<file path="config.mk">
export PLATFORM = ihp-sg13g2
export DESIGN_NAME = relay_bit_decoder_flat
export DESIGN_NICKNAME = d
export VERILOG_FILES = /design/src/rtl/relay_bit_decoder_if.sv /design/src/rtl/relay_bit_decoder.sv /design/src/flat_wrapper.sv
export SDC_FILE = /design/constraint.sdc
export NUM_CORES = 1
export LEC_CHECK = 0
export ABC_AREA = 0
export BUFFER_PORTS_ARGS = -buffer_cell sg13g2_buf_2
export CORE_UTILIZATION = 45
export DETAILED_ROUTE_END_ITERATION = 7
export REMOVE_ABC_BUFFERS = 1
export SYNTH_ARGS = -nofsm -noshare
export SYNTH_HDL_FRONTEND = slang
export SYNTH_SLANG_ARGS = --single-unit
</file>
<file path="constraint.sdc">
create_clock -name clk -period 3.4 [get_ports clk]
set_input_delay 0.51 -clock clk [delete_from_list [all_inputs] [get_ports clk]]
set_output_delay 0.51 -clock clk [all_outputs]
set_load 0.01 [all_outputs]
</file>
<file path="src/rtl/relay_bit_decoder_if.sv">
// rtl/relay_bit_decoder_if.sv - sample/strobe bundle between the relay line and its bit decoder
interface relay_bit_decoder_if #(
    parameter int WORD_W = 8
);
    logic              mode;
    logic              data_in;
    logic              receiving;
    logic              bit_valid;
    logic              bit_val;
    logic              bit_err;
    logic              data_out;
    logic [WORD_W-1:0] word_out;
    logic              word_valid;

    modport master (
        output mode, data_in,
        input  receiving, bit_valid, bit_val, bit_err, data_out, word_out, word_valid
    );

    modport slave (
        input  mode, data_in,
        output receiving, bit_valid, bit_val, bit_err, data_out, word_out, word_valid
    );
endinterface

</file>
<file path="src/rtl/relay_bit_decoder.sv">
// rtl/relay_bit_decoder.sv - majority-vote oversampled bit decoder with held pulse and word assembly
module relay_bit_decoder #(
    parameter int WINDOW       = 64,
    parameter int HOLD_FAST    = 32,
    parameter int HOLD_SLOW    = 64,
    parameter int MIN_MARGIN   = 8,
    parameter int WORD_W       = 8,
    parameter int IDLE_WINDOWS = 4
) (
    input logic                clk,
    input logic                reset,
    relay_bit_decoder_if.slave bus
);
    localparam int CW   = $clog2(WINDOW + 1);
    localparam int HMAX = (HOLD_FAST > HOLD_SLOW) ? HOLD_FAST : HOLD_SLOW;
    localparam int HW   = $clog2(HMAX + 1);
    localparam int IW   = (WORD_W > 1) ? $clog2(WORD_W) : 1;
    localparam int SW   = $clog2(IDLE_WINDOWS + 1);

    localparam logic [CW-1:0] WIN_C      = CW'(WINDOW);
    localparam logic [CW:0]   WIN2_C     = (CW + 1)'(WINDOW);
    localparam logic [31:0]   MARGIN_C   = MIN_MARGIN;
    localparam logic [HW-1:0] HOLD_F_C   = HW'(HOLD_FAST);
    localparam logic [HW-1:0] HOLD_S_C   = HW'(HOLD_SLOW);
    localparam logic [IW-1:0] LAST_IDX_C = IW'(WORD_W - 1);
    localparam logic [SW-1:0] LAST_SIL_C = SW'(IDLE_WINDOWS - 1);

    localparam logic [0:0] S_IDLE = 1'b0;
    localparam logic [0:0] S_RECV = 1'b1;

    logic [0:0]        r_state;
    logic [CW-1:0]     r_sample_cnt;
    logic [CW-1:0]     r_ones_cnt;
    logic [IW-1:0]     r_bit_idx;
    logic [SW-1:0]     r_silent_cnt;
    logic [HW-1:0]     r_hold_cnt;
    logic [WORD_W-1:0] r_shift;
    logic              r_receiving;
    logic              r_bit_valid;
    logic              r_bit_val;
    logic              r_bit_err;
    logic              r_data_out;
    logic [WORD_W-1:0] r_word_out;
    logic              r_word_valid;

    logic [CW-1:0]     w_cnt_nxt;
    logic [CW-1:0]     w_ones_nxt;
    logic [CW:0]       w_ones2;
    logic [CW:0]       w_margin;
    logic              w_done;
    logic              w_bit;
    logic              w_err;
    logic              w_silent;
    logic              w_timeout;
    logic              w_word_done;
    logic [WORD_W-1:0] w_word;

    // The sample presented in the completion cycle is folded into the ending window.
    always_comb begin
        w_cnt_nxt   = r_sample_cnt + CW'(1);
        w_ones_nxt  = r_ones_cnt + CW'(bus.data_in);
        w_done      = (r_state == S_RECV) && (w_cnt_nxt == WIN_C);
        w_ones2     = {w_ones_nxt, 1'b0};
        w_bit       = (w_ones2 > WIN2_C);
        w_margin    = w_bit ? (w_ones2 - WIN2_C) : (WIN2_C - w_ones2);
        w_err       = (32'(w_margin) < MARGIN_C);
        w_silent    = (w_ones_nxt == '0);
        w_timeout   = w_done && w_silent && (r_silent_cnt == LAST_SIL_C);
        w_word_done = w_done && (r_bit_idx == LAST_IDX_C);
        w_word      = r_shift;
        w_word[r_bit_idx] = w_bit;
    end

    always_ff @(posedge clk) begin
        if (reset) begin
            r_state      <= S_IDLE;
            r_sample_cnt <= '0;
            r_ones_cnt   <= '0;
            r_bit_idx    <= '0;
            r_silent_cnt <= '0;
            r_hold_cnt   <= '0;
            r_shift      <= '0;
            r_receiving  <= 1'b0;
            r_bit_valid  <= 1'b0;
            r_bit_val    <= 1'b0;
            r_bit_err    <= 1'b0;
            r_data_out   <= 1'b0;
            r_word_out   <= '0;
            r_word_valid <= 1'b0;
        end else begin
            r_bit_valid  <= 1'b0;
            r_bit_err    <= 1'b0;
            r_word_valid <= 1'b0;

            case (r_state)
                S_IDLE: begin
                    if (bus.data_in) begin
                        r_state      <= S_RECV;
                        r_receiving  <= 1'b1;
                        r_sample_cnt <= CW'(1);
                        r_ones_cnt   <= CW'(1);
                    end
                end
                default: begin
                    if (w_done) begin
                        r_sample_cnt <= '0;
                        r_ones_cnt   <= '0;
                        r_bit_valid  <= 1'b1;
                        r_bit_val    <= w_bit;
                        r_bit_err    <= w_err;
                        if (w_word_done) begin
                            r_word_out   <= w_word;
                            r_word_valid <= 1'b1;
                            r_bit_idx    <= '0;
                            r_shift      <= '0;
                        end else begin
                            r_shift   <= w_word;
                            r_bit_idx <= r_bit_idx + IW'(1);
                        end
                        // A completed word still goes out; only the partial word is dropped.
                        if (w_timeout) begin
                            r_state      <= S_IDLE;
                            r_receiving  <= 1'b0;
                            r_silent_cnt <= '0;
                            r_bit_idx    <= '0;
                            r_shift      <= '0;
                        end else begin
                            r_silent_cnt <= w_silent ? (r_silent_cnt + SW'(1)) : '0;
                        end
                    end else begin
                        r_sample_cnt <= w_cnt_nxt;
                        r_ones_cnt   <= w_ones_nxt;
                    end
                end
            endcase

            // A new decision restarts the pulse rather than extending it.
            if (w_done) begin
                r_hold_cnt <= bus.mode ? HOLD_F_C : HOLD_S_C;
                r_data_out <= w_bit;
            end else if (r_hold_cnt != '0) begin
                r_hold_cnt <= r_hold_cnt - HW'(1);
                if (r_hold_cnt == HW'(1)) begin
                    r_data_out <= 1'b0;
                end
            end
        end
    end

    assign bus.receiving  = r_receiving;
    assign bus.bit_valid  = r_bit_valid;
    assign bus.bit_val    = r_bit_val;
    assign bus.bit_err    = r_bit_err;
    assign bus.data_out   = r_data_out;
    assign bus.word_out   = r_word_out;
    assign bus.word_valid = r_word_valid;
endmodule

</file>
<file path="src/flat_wrapper.sv">
// flat-port wrapper written by rule: the top's interface ports become plain ports
module relay_bit_decoder_flat 
#(
    parameter int WINDOW       = 64,
    parameter int HOLD_FAST    = 32,
    parameter int HOLD_SLOW    = 64,
    parameter int MIN_MARGIN   = 8,
    parameter int WORD_W       = 8,
    parameter int IDLE_WINDOWS = 4
)
  (clk, reset, bus_mode, bus_data_in, bus_receiving, bus_bit_valid, bus_bit_val, bus_bit_err, bus_data_out, bus_word_out, bus_word_valid);
  relay_bit_decoder_if #(.WORD_W(WORD_W)) bus_i ();
  input logic clk;
  input logic reset;
  input wire logic [$bits(bus_i.mode)-1:0] bus_mode;
  input wire logic [$bits(bus_i.data_in)-1:0] bus_data_in;
  output wire logic [$bits(bus_i.receiving)-1:0] bus_receiving;
  output wire logic [$bits(bus_i.bit_valid)-1:0] bus_bit_valid;
  output wire logic [$bits(bus_i.bit_val)-1:0] bus_bit_val;
  output wire logic [$bits(bus_i.bit_err)-1:0] bus_bit_err;
  output wire logic [$bits(bus_i.data_out)-1:0] bus_data_out;
  output wire logic [$bits(bus_i.word_out)-1:0] bus_word_out;
  output wire logic [$bits(bus_i.word_valid)-1:0] bus_word_valid;
  assign bus_i.mode = bus_mode;
  assign bus_i.data_in = bus_data_in;
  assign bus_receiving = bus_i.receiving;
  assign bus_bit_valid = bus_i.bit_valid;
  assign bus_bit_val = bus_i.bit_val;
  assign bus_bit_err = bus_i.bit_err;
  assign bus_data_out = bus_i.data_out;
  assign bus_word_out = bus_i.word_out;
  assign bus_word_valid = bus_i.word_valid;
  relay_bit_decoder #(.WINDOW(WINDOW), .HOLD_FAST(HOLD_FAST), .HOLD_SLOW(HOLD_SLOW), .MIN_MARGIN(MIN_MARGIN), .WORD_W(WORD_W), .IDLE_WINDOWS(IDLE_WINDOWS)) u_core (.clk(clk), .reset(reset), .bus(bus_i));
endmodule
</file>
==> flow_metrics.env, run 1 <==
export IMPL_status="completed"
export IMPL_synth_cell_types=33
export IMPL_power_density_mw_per_mm2=218
export IMPL_synth_mux_area_share_pct=0.381
export IMPL_hold_class="reg2reg"
export IMPL_path_class="reg2reg"
export IMPL_die_width_um=138
export IMPL_synth_avg_cell_area_um2=16.0
export IMPL_viasPerCell=5.85
export IMPL_drc=0
export IMPL_area_delta_synth_final_pct=12.8
export IMPL_wirelength_mm=7.66
export IMPL_min_period_over_period_pct=50.7
export IMPL_ctsHoldBuffers=0
export IMPL_ys_warnings_count=1
export IMPL_finalPower_mw=1.17
export IMPL_slew_violations=0
export IMPL_clock_root_buffer="buf_4"
export IMPL_r2r_cells=4
export IMPL_drt_first_pass_iters=4
export IMPL_cts_setup_buffers=0
export IMPL_pre_cts_ws_ns=1.47
export IMPL_synth_largest_area_cell="dfrbpq_1"
export IMPL_clk_latency_ns=0.24
export IMPL_cts_tree="done"
export IMPL_dp_hpwl_mm=5.72
export IMPL_drv_fanout=0
export IMPL_final_nets=380
export IMPL_reg2reg_to="u_core.r_shift[1]"
export IMPL_crit_arrival_ns=1.82
export IMPL_synth_top_cell_area_share_pct=50.4
export IMPL_final_hold_viol_count=0
export IMPL_synth_compound_area_share_pct=14.6
export IMPL_ant_nets=0
export IMPL_required_ns=3.49
export IMPL_htreeDepth=3
export IMPL_drt_initial_drc_count=166
export IMPL_synth_simple_gate_area_share_pct=28.4
export IMPL_hold_ws_ns=0.291
export IMPL_synth_comb_area_leader="simple AND/OR/NAND/NOR gates"
export IMPL_rsz0062_at_grt="false"
export IMPL_grt_first_pass_wirelength_mm=13.0
export IMPL_num_rows=26
export IMPL_synth_area_leaders="dfrbpq_1 50%, a21oi_1 6.3%, nand2_1 5.2%"
export IMPL_io_buffers=17
export IMPL_hp_start="u_core.r_silent_cnt[2]"
export IMPL_routabilityCongestion=0.454
export IMPL_synthCells=298
export IMPL_ir_drop_v=0.00169
export IMPL_power_leakage_nw=309
export IMPL_reg2reg_from="u_core.r_sample_cnt[2]"
export IMPL_tightest_slew_ns=0.447
export IMPL_grt_start_max_net_pins=9
export IMPL_fin_crit_ns=1.72
export IMPL_dpl_cell_count=365
export IMPL_overflow=0
export IMPL_die_h_um=138
export IMPL_numCtsBuffers=9
export IMPL_instances_no_fill=381
export IMPL_cp_end_kind="flop"
export IMPL_synth_seq_cells=49
export IMPL_slew_headroom_pct=82.2
export IMPL_antennaDiodeCount=0
export IMPL_via_count=2230
export IMPL_cap_violations=0
export IMPL_antenna_found_initial=0
export IMPL_hold_depth=2
export IMPL_fin_skew_ns=0.00497
export IMPL_grt_usage_pct=5.86
export IMPL_setup_viol=0
export IMPL_final_cell_mix="49 x dfrbpq_1, 49 x tiehi, 34 x nand2_1"
export IMPL_fin_util_pct=53.4
export IMPL_r2r_slack_ns=1.68
export IMPL_tns_ns=0
export IMPL_place_area_mm2=0.00520
export IMPL_layout_drive_gt1_share_pct=8.14
export IMPL_pin_count=18
export IMPL_crit_path_max_fanout=7
export IMPL_n_tap_cell=0
export IMPL_wire_per_inst_um=20.1
export IMPL_grt_pass1_vias=2241
export IMPL_cts_resized=0
export IMPL_netlist_area_mm2=0.00476
export IMPL_initial_core_util_pct=47.4
export IMPL_fin_ws_ns=1.68
export IMPL_clk_pin_slew_ns=0.05
export IMPL_worstSetupStartpointType="flop"
export IMPL_core_area_mm2=0.0100
export IMPL_clock_sinks=49
export IMPL_cts_buffer_depth=2
export IMPL_seq_area_frac_synth_pct=50.4
export IMPL_fin_area_mm2=0.00537
export IMPL_synth_xor_area_share_pct=0.915
export IMPL_fmax_mhz=580
export IMPL_hold_end="u_core.r_silent_cnt[2]"
export IMPL_dieArea_mm2=0.0190
[layout make-up]
class,count,area (um2)
clock buffers,9,131
clock inverters,7,38.1
fillers,587,4680
inverters,7,38.1
multi-input cells,223,2110
flip-flops and latches,49,2400
tie cells,49,356
repair buffers,37,299
[power by group]
part	switching (mW)	internal [mW]	total, mW
Clock	0.131	0.104	0.235
Combinational	0.0647	0.0482	0.113
Sequential	0.0148	0.807	0.822
Total	0.210	0.959	1.17
[worst max path at each step]
stage | startpoint | end | slack (ns)
2_1_floorplan | bus_data_in | u_core.r_shift[6] | 1.87
3_3_place_gp | bus_data_in | u_core.r_shift[6] | 1.52
3_5_place_dp | bus_data_in | u_core.r_shift[1] | 1.47
4_1_cts | u_core.r_sample_cnt[0] | u_core.r_shift[1] | 1.64
5_1_grt | u_core.r_sample_cnt[0] | u_core.r_shift[2] | 1.53
6_report | u_core.r_sample_cnt[2] | u_core.r_shift[1] | 1.68
[metal layers]
layer,up-vias,global-route usage [%],wire (um)
Metal2,1001,14.3,4060
Metal3,34,9.67,3460
Metal4,0,0,139
Metal5,-,0,0
Metal1,1195,-,-
[cells in the mapped netlist (all sizes together)]
cell type / number
or3: 1
nor2b: 8
nand4: 4
nand2: 34
a21o: 4
nor4: 6
and3: 3
nand3b: 3
a21oi: 33
nand2b: 13
buf: 18
dfrbpq: 49
a221oi: 1
inv: 7
or4: 2
nor2: 26
o21ai: 22
xnor2: 1
xor2: 2
a22oi: 12
nand3: 12
tiehi: 1
mux2: 1
or2: 5
nor3: 18
and4: 7
and2: 5
[state kept, by name, indices dropped and copies added (netlist names), 3 cells and up]
name                 count
u_core.r_shift           7
u_core.r_hold_cnt        7
u_core.bus.word_out      8
u_core.r_sample_cnt      7
u_core.r_silent_cnt      3
u_core.r_ones_cnt        7
u_core.r_bit_idx         3
[critical path, stage by stage (launching register included)]
cell and delay (ns):
dfrbpq_1 0.24, nand3_1 0.29, nor4_2 0.38, nand4_1 0.49, o21ai_1 0.18
[logic make-up (layout without fill, tap and decap cells)]
family | count (synthesis) | count (layout)
AOI/OAI and AO/OA | 72 | 72
xor gates and xnor gates | 3 | 3
buffers and inverters | 25 | 60
DFF | 49 | 49
muxes | 1 | 1
other | 1 | 49
and+or+nand+nor | 147 | 147
Power figures use the tool's default switching activity.
==> run 2, diff against run 1 <==
- PLACE_DENSITY: default -> 0.66
- clock period: 3.4 -> 1.5 ns (I/O delays scaled with it)
==> run 2 against run 1 <==
  * Non-clock buffer count increased by 8
  * First-iteration DRC count shrank 22%
  * Critical path depth rose by 3
  * Flip-flop and latch count unchanged
  * Via count rose by 1.1%
  * Sequential power up 130%
  * Setup slack worse by 1.5 ns
  * Clock skew increased by 0.0030 ns
  * Global-route usage rose by 0.058 points
==> flow_metrics.env, run 2 (synthesized netlist as in run 1, its figures left out) <==
export IMPL_hold_ws_ns=0.141
export IMPL_area_delta_synth_final_pct=14.5
export IMPL_grt_pass1_vias=2289
export IMPL_antenna_found_initial=0
export IMPL_fin_ws_ns=0.168
export IMPL_core_area_mm2=0.0100
export IMPL_dpl_cell_count=372
export IMPL_hold_depth=2
export IMPL_cap_violations=0
export IMPL_crit_arrival_ns=1.45
export IMPL_hold_class="in2reg"
export IMPL_instances_no_fill=389
export IMPL_slew_violations=0
export IMPL_ir_drop_v=0.00636
export IMPL_dieArea_mm2=0.0190
export IMPL_clk_pin_slew_ns=0.05
export IMPL_rsz0062_at_grt="false"
export IMPL_r2r_cells=7
export IMPL_r2r_slack_ns=0.17
export IMPL_grt_usage_pct=5.92
export IMPL_overflow=0
export IMPL_drt_initial_drc_count=130
export IMPL_final_hold_viol_count=0
export IMPL_reg2reg_to="u_core.r_shift[2]"
export IMPL_power_leakage_nw=305
export IMPL_path_cells="and4_1 > a22oi_1 > nand2b_1 > buf_1 > buf_1 > a22oi_1 > o21ai_1"
export IMPL_clock_root_buffer="buf_4"
export IMPL_fmax_mhz=751
export IMPL_htreeDepth=3
export IMPL_critPathBufInv=2
export IMPL_antennaDiodeCount=0
export IMPL_reg2reg_from="u_core.r_ones_cnt[2]"
export IMPL_critPathMaxStageDelay_ns=0.26
export IMPL_place_area_mm2=0.00527
export IMPL_die_h_um=138
export IMPL_crit_path_max_fanout=7
export IMPL_cts_buffer_depth=2
export IMPL_fin_area_mm2=0.00545
export IMPL_largest_reg_flops=8
export IMPL_slew_headroom_pct=86.1
export IMPL_layout_drive_gt1_share_pct=8.48
export IMPL_drc=0
export IMPL_die_width_um=138
export IMPL_ctsHoldBuffers=0
export IMPL_cts_resized=0
export IMPL_io_buffers=17
export IMPL_n_tap_cell=0
export IMPL_dp_hpwl_mm=5.87
export IMPL_status="completed"
export IMPL_tightest_slew_ns=0.350
export IMPL_finalPower_mw=2.66
export IMPL_pin_count=18
export IMPL_power_density_mw_per_mm2=488
export IMPL_wire_per_inst_um=20.0
export IMPL_fin_skew_ns=0.00800
export IMPL_hold_end="u_core.r_ones_cnt[1]"
export IMPL_num_rows=26
export IMPL_clk_latency_ns=0.24
export IMPL_worstSetupStartpointType="flop"
export IMPL_cp_end_kind="flop"
export IMPL_grt_first_pass_wirelength_mm=13.0
export IMPL_setup_viol=0
export IMPL_via_count=2254
export IMPL_final_nets=388
export IMPL_cts_setup_buffers=0
export IMPL_min_period_over_period_pct=88.8
export IMPL_clock_sinks=49
export IMPL_fin_crit_ns=1.33
export IMPL_final_cell_mix="49 x dfrbpq_1, 49 x tiehi, 34 x nand2_1"
export IMPL_critPathTopFamily="simple AND/OR/NAND/NOR gates"
export IMPL_fin_util_pct=54.2
export IMPL_drt_first_pass_iters=4
export IMPL_viasPerCell=5.79
export IMPL_hp_start="reset"
export IMPL_routabilityCongestion=0.453
export IMPL_pre_cts_ws_ns=0.0496
export IMPL_tns_ns=0
export IMPL_ant_nets=0
export IMPL_numCtsBuffers=9
export IMPL_path_class="reg2reg"
export IMPL_wirelength_mm=7.79
export IMPL_cts_tree="done"
export IMPL_initial_core_util_pct=47.4
export IMPL_drv_fanout=0
export IMPL_cp_slowest_cell="dfrbpq_1"
export IMPL_grt_start_max_net_pins=9
export IMPL_required_ns=1.62
## run 2: cell types whose count changed in the layout (fill, tap and decap cells not counted)
cell / before / now
buf_8: 0 / 1
buf_4: 9 / 10
buf_1: 20 / 26
## run 2: layer usage
layer	wire [um]	vias to the layer above	part of all wire, %	track usage [%]
Metal1	-	1212	-	-
Metal2	4030	1003	52	14.9
Metal3	3570	37	46	9.41
Metal4	183	2	2.3	0
Metal5	2	-	0.026	0
## run 2: area by class of cell
| type | instances | area, um2 |
|---|---|---|
| repair buffers | 45 | 381 |
| tie cells | 49 | 356 |
| clock inverters | 7 | 38.1 |
| multi-input cells | 223 | 2110 |
| clock buffers | 9 | 131 |
| inverters | 7 | 38.1 |
| fillers | 581 | 4600 |
| flip-flops and latches | 49 | 2400 |
## run 2: worst max path at each step
stage                           startpoint                 to  slack, ns  depth (start not counted)
finish                u_core.r_ones_cnt[2]  u_core.r_shift[2]       0.17                          7
global route          u_core.r_ones_cnt[2]  u_core.r_shift[3]       0.05                          7
CTS                   u_core.r_ones_cnt[2]  u_core.r_shift[2]       0.11                          5
detailed placement             bus_data_in  u_core.r_shift[2]       0.05                          6
global placement               bus_data_in  u_core.r_shift[2]       0.09                          6
floorplan           u_core.r_sample_cnt[0]  u_core.r_shift[6]       0.16                          4
## run 2: report_power, final
part / total [mW] / internal, mW / switching [mW]
combinational: 0.255 / 0.110 / 0.145
clock: 0.542 / 0.235 / 0.306
sequential: 1.86 / 1.83 / 0.0334
total: 2.66 / 2.17 / 0.485
==> run 3, diff against run 2 <==
- CORE_ASPECT_RATIO: default -> 1.75
==> run 3 against run 2 <==
  * Sequential share of layout area is 0.059 points higher
  * Non-clock buffer count increased by 2
  * Combinational power hardly changed
  * Global-route usage up 0.29 points
  * Die area rose by 1.5%
  * Clock skew shrank 0.0012 ns
  * Count of clock-buffer cells in the layout unchanged
  * First-iteration DRC count shrank 14%
  * Flip-flop and latch count unchanged
  * Hold slack gained 0.020 ns
  * Register-to-register slack lost 0.02 ns
  * Via count up 1.2%
  * Largest power group unchanged
==> flow_metrics.env, run 3 (synthesized netlist as in run 1, its figures left out) <==
export IMPL_via_count=2281
export IMPL_setup_viol=0
export IMPL_fin_area_mm2=0.00544
export IMPL_metal3_usage_pct=7.70
export IMPL_hold_class="in2reg"
export IMPL_status="completed"
export IMPL_fin_crit_ns=1.35
export IMPL_clock_sinks=49
export IMPL_die_h_um=171
export IMPL_tightest_slew_ns=0.429
export IMPL_clock_root_buffer="buf_4"
export IMPL_tns_ns=0
export IMPL_use_metal4_pct=0.0986
export IMPL_crit_path_max_fanout=7
export IMPL_wire_per_inst_um=20.4
export IMPL_power_internal_mw=2.17
export IMPL_nFillCells=604
export IMPL_rsz0062_at_grt="false"
export IMPL_seqPwrFrac_pct=70.5
export IMPL_overflow=0
export IMPL_worstSetupStartpointType="flop"
export IMPL_grt_pass1_vias=2194
export IMPL_critPathBufInv=0
export IMPL_ant_nets=0
export IMPL_instances_no_fill=391
export IMPL_antennaDiodeCount=0
export IMPL_core_area_mm2=0.0102
export IMPL_p_comb_share_pct=9.7
export IMPL_area_delta_synth_final_pct=14.4
export IMPL_fin_skew_ns=0.00675
export IMPL_place_area_mm2=0.00525
export IMPL_clk_pin_slew_ns=0.05
export IMPL_critPathTopFamily="simple AND/OR/NAND/NOR gates"
export IMPL_routabilityCongestion=0.451
export IMPL_numCtsBuffers=9
export IMPL_dieArea_mm2=0.0193
export IMPL_initial_core_util_pct=46.5
export IMPL_ir_drop_v=0.00283
export IMPL_io_buffers=17
export IMPL_htreeDepth=3
export IMPL_crit_path_frequent_cell="nand4_1"
export IMPL_use_metal2_pct=18.3
export IMPL_clk_latency_ns=0.23
export IMPL_power_share_switching_pct=17.7
export IMPL_wirelength_mm=7.98
export IMPL_drt_initial_drc_count=112
export IMPL_cp_slowest_cell="nand4_1"
export IMPL_dpl_cell_count=372
export IMPL_grt_usage_pct=6.21
export IMPL_die_width_um=113
export IMPL_viasPerCell=5.83
export IMPL_grt_first_pass_wirelength_mm=13.4
export IMPL_cap_violations=0
export IMPL_busiest_layer="Metal2"
export IMPL_n_tap_cell=0
export IMPL_largest_reg_flops=8
export IMPL_r2r_slack_ns=0.15
export IMPL_power_clock_fraction_pct=19.8
export IMPL_antenna_found_initial=0
export IMPL_path_cells="and4_1 > nand4_1 > a21o_1 > nand4_1 > o21ai_1"
export IMPL_cp_end_kind="flop"
export IMPL_fmax_mhz=738
export IMPL_power_leakage_nw=313
export IMPL_p_sw_mw=0.469
export IMPL_cts_tree="done"
export IMPL_required_ns=1.58
export IMPL_drt_first_pass_iters=4
export IMPL_slew_violations=0
export IMPL_dp_hpwl_mm=6.22
export IMPL_path_class="reg2reg"
export IMPL_grt_start_max_net_pins=9
export IMPL_final_cell_mix="49 x dfrbpq_1, 49 x tiehi, 34 x nand2_1"
export IMPL_cts_resized=0
export IMPL_critPathMaxStageDelay_ns=0.39
export IMPL_num_rows=35
export IMPL_power_density_mw_per_mm2=486
export IMPL_min_period_over_period_pct=90.3
export IMPL_slew_headroom_pct=82.9
export IMPL_pin_count=18
export IMPL_crit_arrival_ns=1.44
export IMPL_layout_drive_gt1_share_pct=8.18
export IMPL_final_hold_viol_count=0
export IMPL_drc=0
export IMPL_final_nets=390
export IMPL_drv_fanout=0
export IMPL_cts_buffer_depth=2
## run 3: cell types whose count changed in the layout (fill, tap and decap cells not counted)
cell	delta
buf_8	-1
buf_2	+1
buf_4	-1
buf_1	+3
## run 3: worst register-to-register path, stage by stage, from the launching register on
cell and delay, ns:
dfrbpq_1 0.24, and4_1 0.17, nand4_1 0.08, a21o_1 0.15, nand4_1 0.39, o21ai_1 0.17
## run 3: layout make-up
cell class,instances,area [um2],share of cell area [%]
sequential,49,2400,44.1
inverter,7,38.1,0.700
clock inverter,7,38.1,0.700
clock buffer,9,131,2.40
tie,49,356,6.53
timing repair buffer,47,374,6.87
multi-input combinational,223,2110,38.7
## run 3: what timing repair did
action                                  CTS  global route
endpoints found under the setup margin    0             1
hold buffers                              0             0
setup buffers                             0             3
## run 3: through the flow
stage	power (mW)	setup WS, ns	util (%)	hold slack, ns
6_report	2.64	0.146	53.2	0.161
5_1_grt	2.76	0.0114	53.2	0.151
4_1_cts	2.66	0.122	53.0	0.155
3_5_place_dp	2.14	0.0645	51.4	0.273
3_3_place_gp	2.14	0.124	51.4	0.269
2_1_floorplan	2.07	0.158	-	0.254
## run 3: final timing paths
| kind | startpoint | end | cells after the start |
|---|---|---|---|
| setup / recovery | u_core.r_ones_cnt[2] | u_core.r_shift[1] | 5 |
| hold / removal | reset | u_core.r_ones_cnt[1] | 2 |
| setup reg to reg | u_core.r_ones_cnt[2] | u_core.r_shift[1] | 5 |
| hold reg to reg | u_core.r_silent_cnt[2] | u_core.r_silent_cnt[2] | 2 |
## run 3: power groups by stage
stage	logic [mW]	registers (mW)	clock network (mW)
after CTS	0.255	1.86	0.546
after global placement	0.251	1.89	0
after global routing	0.295	1.87	0.602
final	0.257	1.86	0.524
after floorplan	0.189	1.89	0
after detailed placement	0.254	1.89	0
## run 3: layer usage
| metal | up-vias | part of all wire [%] | wire length, um |
|---|---|---|---|
| Metal4 | 0 | 2.9 | 230 |
| Metal2 | 992 | 61 | 4870 |
| Metal3 | 70 | 36 | 2880 |
| Metal1 | 1219 | - | - |
| Metal5 | - | 0 | 0 |
